[config.mk]
export PLATFORM = ihp-sg13g2
export DESIGN_NAME = pipelined_alu_unit
export DESIGN_NICKNAME = d
export VERILOG_FILES = /design/src/rtl/pipelined_alu_unit.sv
export SDC_FILE = /design/constraint.sdc
export NUM_CORES = 1
export LEC_CHECK = 0
export BUFFER_PORTS_ARGS = -buffer_cell sg13g2_buf_2
export CAP_MARGIN = 40
export CORE_ASPECT_RATIO = 0.75
export CORE_MARGIN = 18
export CORE_UTILIZATION = 52
export DETAILED_ROUTE_END_ITERATION = 8
export PLACE_DENSITY = 0.73
export SLEW_MARGIN = 30
export SYNTH_ARGS = -nofsm -noshare
export SYNTH_HDL_FRONTEND = slang
export SYNTH_SLANG_ARGS = --single-unit
[constraint.sdc]
create_clock -name clk -period 3.4 [get_ports clk]
set_input_delay 0.68 -clock clk [delete_from_list [all_inputs] [get_ports clk]]
set_output_delay 0.68 -clock clk [all_outputs]
set_load 0.02 [all_outputs]
[src/rtl/pipelined_alu_unit.sv]
// rtl/pipelined_alu_unit.sv - registered EXE-stage ALU with handshakes, NZCV status register and iterative MUL
//
// Purpose: one operation in flight at a time. Single-cycle ops finish at the accept
// edge; MUL runs a shift-add loop for WIDTH cycles. The result is held in DONE until
// the consumer takes it, and only then are the flags committed to status_reg.
//
// Ports:
//   clk, rst          rising-edge clock, asynchronous active-low reset
//   in_valid/in_ready operation handshake (in_ready only in IDLE)
//   val1, val2        WIDTH-bit operands
//   exe_cmd           4-bit operation code
//   s_upd             commit this op's flags to status_reg on completion
//   out_valid/out_ready result handshake
//   alu_res           registered result
//   status_bits       {N,Z,C,V} of alu_res
//   status_reg        committed {N,Z,C,V}; C feeds ADC/SBC
//   busy              high while the multiply loop runs
module pipelined_alu_unit #(
  parameter int WIDTH  = 32,
  parameter bit MUL_EN = 1'b1
) (
  input  logic             clk,
  input  logic             rst,
  input  logic             in_valid,
  output logic             in_ready,
  input  logic [WIDTH-1:0] val1,
  input  logic [WIDTH-1:0] val2,
  input  logic [3:0]       exe_cmd,
  input  logic             s_upd,
  output logic             out_valid,
  input  logic             out_ready,
  output logic [WIDTH-1:0] alu_res,
  output logic [3:0]       status_bits,
  output logic [3:0]       status_reg,
  output logic             busy
);

  localparam int MSB = WIDTH - 1;
  localparam int CW  = $clog2(WIDTH);

  localparam logic [3:0] CMD_MOV = 4'b0001;
  localparam logic [3:0] CMD_MVN = 4'b1001;
  localparam logic [3:0] CMD_ADD = 4'b0010;
  localparam logic [3:0] CMD_ADC = 4'b0011;
  localparam logic [3:0] CMD_SUB = 4'b0100;
  localparam logic [3:0] CMD_SBC = 4'b0101;
  localparam logic [3:0] CMD_AND = 4'b0110;
  localparam logic [3:0] CMD_ORR = 4'b0111;
  localparam logic [3:0] CMD_EOR = 4'b1000;
  localparam logic [3:0] CMD_MUL = 4'b1010;

  typedef enum logic [1:0] {IDLE, MUL_RUN, DONE} state_t;

  state_t state_q, state_d;

  logic             started_q;   // low during reset, so in_ready stays low until the first edge after release
  logic             s_upd_q;
  logic [CW-1:0]    count_q;
  logic [WIDTH-1:0] mcand_q;
  logic [WIDTH-1:0] mplier_q;
  logic [WIDTH-1:0] acc_q;
  logic [WIDTH-1:0] acc_next;
  logic [WIDTH-1:0] alu_res_q;
  logic [3:0]       status_bits_q;
  logic [3:0]       status_reg_q;

  logic             accept;
  logic             is_mul;
  logic             mul_last;
  logic [WIDTH:0]   ext;
  logic             c_flag;
  logic             v_flag;
  logic [WIDTH-1:0] res_d;
  logic [3:0]       flags_d;
  logic             c_in;

  assign c_in     = status_reg_q[1];
  assign is_mul   = MUL_EN && (exe_cmd == CMD_MUL);
  assign accept   = in_valid && in_ready;
  assign mul_last = (count_q == CW'(WIDTH - 1));

  // Single-cycle datapath; arithmetic is done one bit wider so bit WIDTH is carry/borrow.
  always_comb begin
    ext    = '0;
    c_flag = 1'b0;
    v_flag = 1'b0;
    case (exe_cmd)
      CMD_MOV: ext = {1'b0, val2};
      CMD_MVN: ext = {1'b0, ~val2};
      CMD_ADD: begin
        ext    = {1'b0, val1} + {1'b0, val2};
        c_flag = ext[WIDTH];
        v_flag = (val1[MSB] == val2[MSB]) && (ext[MSB] != val1[MSB]);
      end
      CMD_ADC: begin
        ext    = {1'b0, val1} + {1'b0, val2} + {{WIDTH{1'b0}}, c_in};
        c_flag = ext[WIDTH];
        v_flag = (val1[MSB] == val2[MSB]) && (ext[MSB] != val1[MSB]);
      end
      CMD_SUB: begin
        ext    = {1'b0, val1} - {1'b0, val2};
        c_flag = ext[WIDTH];
        v_flag = (val1[MSB] != val2[MSB]) && (ext[MSB] != val1[MSB]);
      end
      CMD_SBC: begin
        ext    = {1'b0, val1} - {1'b0, val2} - {{WIDTH{1'b0}}, ~c_in};
        c_flag = ext[WIDTH];
        v_flag = (val1[MSB] != val2[MSB]) && (ext[MSB] != val1[MSB]);
      end
      CMD_AND: ext = {1'b0, val1 & val2};
      CMD_ORR: ext = {1'b0, val1 | val2};
      CMD_EOR: ext = {1'b0, val1 ^ val2};
      default: ext = '0;
    endcase
    res_d   = ext[WIDTH-1:0];
    flags_d = {res_d[MSB], (res_d == '0), c_flag, v_flag};
  end

  // One shift-add step: add the shifted multiplicand when the current multiplier bit is set.
  always_comb begin
    acc_next = acc_q + (mplier_q[0] ? mcand_q : '0);
  end

  // State register
  always_ff @(posedge clk or negedge rst) begin
    if (!rst) state_q <= IDLE;
    else      state_q <= state_d;
  end

  // Next-state logic
  always_comb begin
    state_d = state_q;
    case (state_q)
      IDLE:    if (accept) state_d = is_mul ? MUL_RUN : DONE;
      MUL_RUN: if (mul_last) state_d = DONE;
      DONE:    if (out_ready) state_d = IDLE;
      default: state_d = IDLE;
    endcase
  end

  // Output logic
  always_comb begin
    in_ready  = (state_q == IDLE) && started_q;
    out_valid = (state_q == DONE);
    busy      = (state_q == MUL_RUN);
  end

  // Datapath registers
  always_ff @(posedge clk or negedge rst) begin
    if (!rst) begin
      started_q     <= 1'b0;
      s_upd_q       <= 1'b0;
      count_q       <= '0;
      mcand_q       <= '0;
      mplier_q      <= '0;
      acc_q         <= '0;
      alu_res_q     <= '0;
      status_bits_q <= '0;
      status_reg_q  <= '0;
    end else begin
      started_q <= 1'b1;
      case (state_q)
        IDLE: begin
          if (accept) begin
            s_upd_q <= s_upd;
            if (is_mul) begin
              mcand_q  <= val1;
              mplier_q <= val2;
              acc_q    <= '0;
              count_q  <= '0;
            end else begin
              alu_res_q     <= res_d;
              status_bits_q <= flags_d;
            end
          end
        end
        MUL_RUN: begin
          acc_q    <= acc_next;
          mcand_q  <= mcand_q << 1;
          mplier_q <= mplier_q >> 1;
          count_q  <= count_q + CW'(1);
          // The product only reaches alu_res on the last step.
          if (mul_last) begin
            alu_res_q     <= acc_next;
            status_bits_q <= {acc_next[MSB], (acc_next == '0), 2'b00};
          end
        end
        DONE: begin
          if (out_ready && s_upd_q) status_reg_q <= status_bits_q;
        end
        default: ;
      endcase
    end
  end

  assign alu_res     = alu_res_q;
  assign status_bits = status_bits_q;
  assign status_reg  = status_reg_q;

endmodule

==> out/summary.txt, run 1 <==
Max clock buf depth: 3
pwr/cell area: 279 nW/um^2
Mapped Cells: 2716
htree depth: 5
Multi-input gate area: 21300 sq um
Fill cells: 3237
worst hold path depth: 2
setup ws final: -0.424 ns
max_slew headroom: 82.9%
Max Fclk: 0.262 GHz
Crit path depth: 26
Layout Cells excl Fill: 3317
CTS root buf: buf_16
initial drt markers: 1885
vias in the first global route: 20600
Pwr Total: 10.7 mW
Detail Route Metal3 WL: 38.2 mm
GRT Residual Overflow: 0
Worst path slowest cell: or4_1
HP Class: register to register
antenna-violating nets left: 0
share of layout cells above drive strength 1: 10.4%
mapped cell area: 31500 sq um
final hold vios: 0
Inserted Diodes: 0
top cells by area, synth: dfrbpq_1 (22%), o21ai_1 (9.2%), nand2_1 (7.0%), buf_1 (6.3%), a21oi_1 (5.9%)
crit-path max cell delay: 0.25 ns
CTS Buf Count: 49
CP endpoint kind: register
gpl congestion: 0.550
DRC: 0
GR Util All Layers: 14.0%
CTS sink count: 144
latest clock arrival within the worst-skew pair: 0.29 ns
maximum vdd ir drop: 6.82 mV
initial antenna violation count: 0
critical path launch point type: primary input
Syn Nets: 2789
DPL Wire Length: 69.5 mm
sequential share of the synthesized area: 22.4%
FP Rows: 56
arrival time at the worst endpoint: 3.98 ns
IO Port Bufs: 115
Initial Utilization: 52.4%
Tapcells: 0
Post-Place Cells: 3162
Avg Synthesized Cell Area: 11.6 sq um
Max Cap Viol: 0
leakage: 1590 nW
I/O pin cnt: 116
Buf/Inv on CP: 8
CP delay by family, top: simple AND/OR/NAND/NOR gates
Synth cell types: 38
CTS tree: done
Crit path required time: 3.55 ns
die area: 79700 sq um
sequential cell area: 7070 sq um
status: finished, violations left
critical path class: primary input to register
Worst R2R Path Depth: 23
clock slew at reported path FFs: 0.02 ns
violated checks: fanout limit, setup timing
Final period util: 112%
yosys warns: 1
core area: 60000 sq um
drt first pass iters: 5
fin. max-slew vios: 0
post-synth top area cell: dfrbpq_1
unrepaired setup endpoints after global routing: yes
setup violators final: 15
final WL: 87.2 mm
Seq cells post-synth: 144
Synth top area share: 22.4%
die height: 249 um
routed wl Metal4: 7.42 mm
area delta synth->final: 21.6%
Fin Clk Skew: 0.0100 ns
first-pass GRT wire length: 135 mm
fin crit period: 3.82 ns
length of routed wiring on Metal2: 41.2 mm
max-fanout violation count: 1
WHS: 0.281 ns
layout net count: 3376
vias per cell: 6.59
routed len/inst: 26.3 um
critical path peak fanout: 6
worst slew pin tran: 0.429 ns
largest net degree at the start of global routing: 17
routed vias: 21800
Horiz. Die Dim: 320 um
==> where the power goes <==
part	internal (mW)	total [mW]	switching [mW]
Combinational	1.69	4.03	2.34
Sequential	3.26	3.75	0.490
Clock	2.10	2.87	0.765
Total	7.05	10.7	3.60
==> layout by cell type, fill, tap and decap left out, types with 78 or more instances in the layout <==
master    count
buf_1       672
o21ai_1     319
nand2_1     298
nor2_1      243
buf_2       203
a21oi_1     192
dfrbpq_1    133
nand3_1     129
inv_1       120
xnor2_1     111
and2_1       78
==> worst register-to-register path: cells and delay by family, from the launching register on <==
family	cells	stage delay [ns]
AO/OA/AOI/OAI	12	1.72
XOR/XNOR	1	0.12
buffers and inverters	5	0.64
flip-flops	1	0.20
AND/OR/NAND/NOR	5	0.85
==> path summary, 6_finish.rpt <==
check / slack, ns / from / end
setup / recovery: -0.42 / val1[0] / status_bits[2]
hold / removal: 0.28 / mplier_q[18] / mplier_q[17]
setup reg to reg: -0.26 / mcand_q[4] / alu_res[30]
hold reg to reg: 0.28 / mplier_q[18] / mplier_q[17]
max in group asynchronous: 1.93 / rst / mplier_q[15]
min in group asynchronous: 0.70 / rst / status_reg[1]
==> synth_stat cells (all sizes together) <==
cell type and count:
a21o 76, nor2 248, nor3 71, a21oi 210, a22oi 49, nand2b 57, dfrbpq 144, buf 354
nand3b 18, nor2b 43, nand3 129, inv 105, and2 80, a221oi 63, nor4 44, and4 25
mux2 40, xor2 50, tiehi 1, o21ai 319, or4 17, xnor2 111, nand4 60, and3 47
nand2 304, or2 34, or3 17
==> stage by stage <==
stage / setup TNS, ns / area [sq um] / util [%] / setup slack (ns)
floorplan: -0.534 / 31600 / - / -0.145
global placement: -6.27 / 34800 / 57.9 / -0.692
detailed placement: -7.33 / 34800 / 57.9 / -0.721
CTS: -1.92 / 37800 / 62.9 / -0.274
global route: -5.92 / 38200 / 63.7 / -0.558
finish: -3.49 / 38200 / 63.7 / -0.424
==> metal layers <==
layer	part of all wire [%]	GRT usage, %
Metal2	47	34.5
Metal3	44	22.0
Metal4	8.5	0.612
Metal5	0.49	0.0729
==> cell families after synthesis <==
kind of cell / Yosys count / synth area share [%]
AND/OR/NAND/NOR: 1194 / 33.7
buffers and inverters: 459 / 11.1
AO/OA/AOI/OAI: 717 / 23.0
other: 1 / 0.0231
XOR/XNOR: 161 / 7.43
multiplexers: 40 / 2.31
flip-flops: 144 / 22.4
==> cell type report <==
| type | instances | share of cell area (%) |
|---|---|---|
| inverter | 105 | 1.50 |
| tie | 1 | 0.0190 |
| multi-input combinational | 2112 | 55.6 |
| clock inverter | 16 | 0.228 |
| timing repair buffer | 890 | 18.4 |
| clock buffer | 49 | 5.81 |
| sequential | 144 | 18.5 |
==> what timing repair did <==
action                                  4_1_cts  5_1_grt
setup buffers                                60       49
hold buffers                                  0        0
endpoints found under the setup margin       14       20
resized for setup                            41       43
pin swaps                                    67       95
Power figures use the tool's default switching activity.
==> run 2, diff against run 1 <==
ABC_AREA = 1   (was not set)
PLACE_DENSITY = 0.74   (was 0.73)
==> run 2 against run 1 <==
The run still ends with fanout limit, setup timing unresolved. Critical path depth grew 10. Sequential power shrank 2%. Design area shrank 19%. Routed wire length shrank 20%. First-iteration DRC count shrank 34%. Critical path type unchanged.
==> out/summary.txt, run 2 <==
Avg Synthesized Cell Area: 11.0 sq um (-5.1%)
routed vias: 16800 (-23%)
top cells by area, synth: dfrbpq_1 (28%), nand2_1 (15%), o21ai_1 (8.7%), nor2_1 (8.5%), inv_1 (5.3%)
GR Util All Layers: 13.6% (-0.33 points)
routed len/inst: 24.4 um (-7.2%)
critical path class: primary input to register
fin crit period: 3.84 ns (+0.0132 ns)
htree depth: 5 (unchanged)
Inserted Diodes: 0 (unchanged)
CTS root buf: buf_8
DPL Wire Length: 55.5 mm (-20%)
reg-to-reg endpoint: status_bits[2]
Worst path slowest cell: xnor2_1
share of layout cells above drive strength 1: 12.1% (+1.7 points)
area delta synth->final: 24.7%
final WL: 69.9 mm (-20%)
Max Cap Viol: 0 (unchanged)
Max Fclk: 0.261 GHz (-0.34%)
DRC: 0 (unchanged)
GRT Residual Overflow: 0 (unchanged)
Initial Utilization: 53.2% (+0.78 points)
pwr/cell area: 310 nW/um^2 (+11%)
post-synth top area cell: dfrbpq_1
CTS tree: done
die height: 225 um (-9.6%)
setup violators final: 10 (-5)
Mapped Cells: 2258 (-17%)
vias per cell: 5.87 (-11%)
yosys warns: 1 (unchanged)
FF-to-FF Start: status_reg[1]
leading cell type in the layout, fill and taps excluded: buf_1
Seq cells post-synth: 144 (unchanged)
mapped cell area: 24800 sq um (-21%)
gpl congestion: 0.529 (-3.7%)
ys flop type: dfrbpq_1
commonest cells in the netlist: nand2_1 (526), nor2_1 (292), inv_1 (243), o21ai_1 (237), dfrbpq_1 (144)
CP dominant cell by count: nand3_1
top-count cell post-synth: nand2_1
Final period util: 113% (+0.39 points)
Horiz. Die Dim: 288 um (-9.9%)
die area: 64900 sq um (-19%)
vias in the first global route: 16300 (-21%)
Synth top area share: 28.4% (+6.0 points)
Post-Place Cells: 2723 (-14%)
setup ws final: -0.437 ns (-0.0132 ns)
min-delay src: mcand_q[10]
initial drt markers: 1236 (-34%)
IO Port Bufs: 115 (unchanged)
Tapcells: 0 (unchanged)
max_slew headroom: 80.5% (-2.4 points)
CTS sink count: 144 (unchanged)
max-fanout violation count: 1 (unchanged)
Syn Nets: 2331 (-16%)
CP endpoint kind: register
drt first pass iters: 5 (unchanged)
worst hold path depth: 2 (unchanged)
hold path endpoint: mcand_q[10]
critical path launch point type: primary input
latest clock arrival within the worst-skew pair: 0.38 ns (+0.09 ns)
Fill cells: 2522 (-22%)
violated checks: fanout limit, setup timing
crit-path max cell delay: 0.16 ns (-0.09 ns)
Crit path required time: 3.66 ns (+0.11 ns)
CTS Buf Count: 49 (unchanged)
status: finished, violations left
unrepaired setup endpoints after global routing: yes
leakage: 1150 nW (-27%)
maximum vdd ir drop: 13.1 mV (+92%)
Layout Cells excl Fill: 2866 (-14%)
layout net count: 2925 (-13%)
first-pass GRT wire length: 105 mm (-22%)
final hold vios: 0 (unchanged)
Max clock buf depth: 3 (unchanged)
sequential share of the synthesized area: 28.4% (+6.0 points)
arrival time at the worst endpoint: 4.09 ns (+0.11 ns)
Worst R2R Path Depth: 32 (+39%)
HP Class: register to register
antenna-violating nets left: 0 (unchanged)
I/O pin cnt: 116 (unchanged)
reg2reg setup slack: -0.16 ns (+0.10 ns)
Setup WS pre-CTS: -0.695 ns (+0.0252 ns)
core area: 46700 sq um (-22%)
largest net degree at the start of global routing: 17 (unchanged)
FP Rows: 49 (-13%)
sequential cell area: 7060 sq um (-0.26%)
critical path peak fanout: 3 (-3)
initial antenna violation count: 0 (unchanged)
Synth cell types: 37 (-2.6%)
Multi-input gate area: 15400 sq um (-27%)
clock slew at reported path FFs: 0.03 ns (about the same)
fin. max-slew vios: 0 (unchanged)
most frequent cells in the layout: buf_1 (533), nand2_1 (478), nor2_1 (275), inv_1 (255), o21ai_1 (237)
Fin Clk Skew: 0.0130 ns (+0.00298 ns)
worst slew pin tran: 0.490 ns (+0.0607 ns)
## run 2: critical path: cells and delay by family
kind          cells  cell delay [ns]
simple gates     29             2.76
buf+inv           6             0.47
xor+xnor          1             0.16
## run 2: report_power, final
part / switching [mW] / internal (mW)
clock network: 0.689 / 1.41
registers: 0.272 / 3.40
logic: 2.45 / 1.37
total: 3.41 / 6.18
## run 2: what timing repair did
action	4_1_cts	5_1_grt
resized for setup	43	69
setup buffers	52	32
endpoints found under the setup margin	9	18
cloned	0	0
hold buffers	0	0
hold endpoints to repair	0	0
pin swaps	23	60
## run 2: cell families (layout without fill, tap and decap cells)
group                  after synthesis  count (layout)  share of synthesized area (%)
flip-flops                         144             144                           28.4
AO/OA/AOI/OAI                      449             449                           17.4
buffers and inverters              399            1007                           10.7
other                                1               1                         0.0292
AND/OR/NAND/NOR                   1159            1159                           37.1
XOR/XNOR                           102             102                           5.97
multiplexers                         4               4                          0.292
## run 2: layout make-up
| type | instances | area share [%] |
|---|---|---|
| Clock buffer | 49 | 4.86 |
| Tie cell | 1 | 0.0234 |
| Inverter | 263 | 4.80 |
| Timing Repair Buffer | 679 | 17.4 |
| Multi-Input combinational cell | 1714 | 49.9 |
| Sequential cell | 144 | 22.8 |
| Clock inverter | 16 | 0.281 |
## run 2: stage by stage
stage / cell area (sq um) / hold slack [ns] / utilization [%] / power, mW / setup TNS (ns)
2_1_floorplan: 24800 / 0.265 / - / 6.11 / -3.87
5_1_grt: 31000 / 0.295 / 66.3 / 10.1 / -4.91
4_1_cts: 30400 / 0.289 / 65.2 / 9.44 / -0.256
3_5_place_dp: 28300 / 0.281 / 60.5 / 7.28 / -6.64
3_3_place_gp: 28300 / 0.277 / 60.5 / 7.15 / -4.87
6_report: 31000 / 0.287 / 66.3 / 9.59 / -2.68
## run 2: per-layer routing
metal   track usage [%]  up-vias  wire (um)
Metal1                -     8537          -
Metal2             29.1     7522      30300
Metal3             25.0      733      34800
Metal4            0.804       20       4590
Metal5                0        -        217
## run 2: worst max-delay path by stage
stage | startpoint | endpoint | slack, ns | cells after the start
floorplan | val1[1] | status_bits[0] | -0.61 | 37
global placement | val1[1] | status_bits[2] | -0.57 | 36
detailed placement | val1[1] | status_bits[2] | -0.70 | 34
CTS | val1[1] | status_bits[2] | -0.09 | 37
global route | val2[2] | status_bits[2] | -0.67 | 37
finish | val1[0] | status_bits[2] | -0.44 | 36
==> run 3, diff against run 2 <==
BUFFER_PORTS_ARGS = -buffer_cell sg13g2_buf_4   (was -buffer_cell sg13g2_buf_2)
CAP_MARGIN = 0   (was 40)
==> run 3 against run 2 <==
The run still ends with fanout limit, setup timing unresolved. Power is 1.4% higher. Combinational power increased by 3%. First-iteration DRC count shrank 3.7%. Via count increased by 0.84%. Design area grew 1.3%. Non-clock buffer count shrank 10. Critical path depth rose by 3. Sequential cell count did not move. Final cell count fell by 0.35%. Fmax is 1.5% lower.
==> out/summary.txt, run 3 (same netlist as run 2, synthesis figures left out) <==
drt first pass iters: 5 (unchanged)
Post-Place Cells: 2707 (-0.59%)
Tapcells: 0 (unchanged)
Inserted Diodes: 0 (unchanged)
clock slew at reported path FFs: 0.03 ns (about the same)
leakage: 1140 nW (-1.0%)
Setup WS pre-CTS: -0.825 ns (-0.130 ns)
routed vias: 17000 (+0.84%)
leading cell type in the layout, fill and taps excluded: buf_1
Crit path required time: 3.66 ns (about the same)
CTS sink count: 144 (unchanged)
Fin Clk Skew: 0.0226 ns (+0.00963 ns)
pwr/cell area: 310 nW/um^2 (+0.10%)
share of layout cells above drive strength 1: 11.3% (-0.80 points)
sequential power share: 37.9% (-0.4 points)
initial drt markers: 1190 (-3.7%)
Pint: 6.27 mW (+1.5%)
maximum vdd ir drop: 6.18 mV (-53%)
GR Util All Layers: 14.2% (+0.60 points)
I/O pin cnt: 116 (unchanged)
fin. max-slew vios: 0 (unchanged)
WHS: 0.288 ns (+0.000454 ns)
GRT Residual Overflow: 0 (unchanged)
latest clock arrival within the worst-skew pair: 0.39 ns (about the same)
layout net count: 2915 (-0.34%)
vias in the first global route: 16600 (+2.1%)
CTS root buf: buf_8
worst slew pin tran: 0.509 ns (+0.0199 ns)
fin crit period: 3.90 ns (+0.0593 ns)
critical path class: primary input to register
final WL: 71.2 mm (+1.9%)
arrival time at the worst endpoint: 4.16 ns (+0.07 ns)
initial antenna violation count: 0 (unchanged)
die height: 225 um (unchanged)
vias per cell: 5.94 (+1.2%)
status: finished, violations left
final hold vios: 0 (unchanged)
Horiz. Die Dim: 288 um (unchanged)
crit-path max cell delay: 0.16 ns (about the same)
htree depth: 5 (unchanged)
Fill cells: 2482 (-1.6%)
most frequent cells in the layout: buf_1 (531), nand2_1 (490), nor2_1 (275), inv_1 (255), o21ai_1 (237)
Initial Utilization: 53.2% (unchanged)
critical path peak fanout: 3 (unchanged)
largest net degree at the start of global routing: 17 (unchanged)
Clk pwr share: 21.8% (about the same)
Max Fclk: 0.257 GHz (-1.5%)
routed len/inst: 24.9 um (+2.2%)
Comb power frac: 40.3% (+0.5 points)
die area: 64900 sq um (unchanged)
Switch Pwr: 3.45 mW (+1.2%)
CTS tree: done
setup ws final: -0.496 ns (-0.0593 ns)
critical path launch point type: primary input
fin util: 67.2% (+0.86 points)
FP Rows: 49 (unchanged)
unrepaired setup endpoints after global routing: yes
HP Class: register to register
violated checks: fanout limit, setup timing
Max clock buf depth: 3 (unchanged)
CP endpoint kind: register
first-pass GRT wire length: 109 mm (+3.7%)
Post-CTS Hold Fix Bufs: 0 (unchanged)
gpl congestion: 0.520 (-1.7%)
max_slew headroom: 79.7% (-0.79 points)
area delta synth->final: 26.3%
max-fanout violation count: 1 (unchanged)
core area: 46700 sq um (unchanged)
CTS Buf Count: 49 (unchanged)
Final period util: 115% (+1.7 points)
IO Port Bufs: 115 (unchanged)
switch share: 35.5% (-0.063 points)
DRC: 0 (unchanged)
DPL Wire Length: 56.3 mm (+1.3%)
antenna-violating nets left: 0 (unchanged)
Layout Cells excl Fill: 2856 (-0.35%)
setup violators final: 13 (+3)
Max Cap Viol: 0 (unchanged)
Worst path slowest cell: xor2_1
run 3: cell count changes in the layout (fill, tap and decap cells not counted), sizes merged:
cell	before	now
buf	728	718
run 3: cell type report:
type                            instances  area [sq um]  area share [%]
Multi-Input combinational cell       1714         15400            49.0
Sequential cell                       144          7060            22.5
Timing Repair Buffer                  669          5840            18.6
Clock buffer                           49          1500            4.80
Inverter                              263          1490            4.74
Clock inverter                         16          87.1           0.278
Tie cell                                1          7.26          0.0232
run 3: per-layer routing:
layer	track usage [%]	routed length, um
Metal5	0.0994	300
Metal4	1.10	5080
Metal3	25.5	35000
Metal2	30.8	30900
run 3: path summary, 6_finish.rpt:
check                         startpoint              to  slack, ns  depth (start not counted)
max in group asynchronous            rst     alu_res[21]       2.03                          4
min reg2reg                  mcand_q[25]     mcand_q[25]       0.29                          2
max reg2reg                status_reg[1]  status_bits[2]      -0.15                         37
min in group asynchronous            rst    mplier_q[13]       0.72                          2
max                              val2[1]  status_bits[2]      -0.50                         39
min                          mcand_q[25]     mcand_q[25]       0.29                          2
run 3: timing repair:
action | 4_1_cts | 5_1_grt
setup endpoints to repair | 12 | 18
setup buffers | 70 | 23
pin swaps | 33 | 44
gates resized for setup | 43 | 50
run 3: critical path: cells and delay by family:
kind,cells,cell delay (ns)
and+or+nand+nor,29,2.53
buffers and inverters,9,0.77
xor gates and xnor gates,1,0.16
run 3: metrics by stage:
| stage | power (mW) | setup TNS, ns | cell area, sq um |
|---|---|---|---|
| 2_1_floorplan | 6.11 | -3.87 | 24800 |
| 3_3_place_gp | 7.26 | -7.17 | 28700 |
| 3_5_place_dp | 7.40 | -8.38 | 28700 |
| 4_1_cts | 9.57 | -1.58 | 31000 |
| 5_1_grt | 10.3 | -6.71 | 31300 |
| 6_report | 9.72 | -4.49 | 31300 |
run 3: power by group through the flow:
stage / Sequential [mW] / Clock (mW) / Combinational [mW]
2_1_floorplan: 3.69 / 0 / 2.42
3_3_place_gp: 3.68 / 0 / 3.58
3_5_place_dp: 3.70 / 0 / 3.70
4_1_cts: 3.68 / 2.12 / 3.77
5_1_grt: 3.73 / 2.21 / 4.32
6_report: 3.68 / 2.12 / 3.92
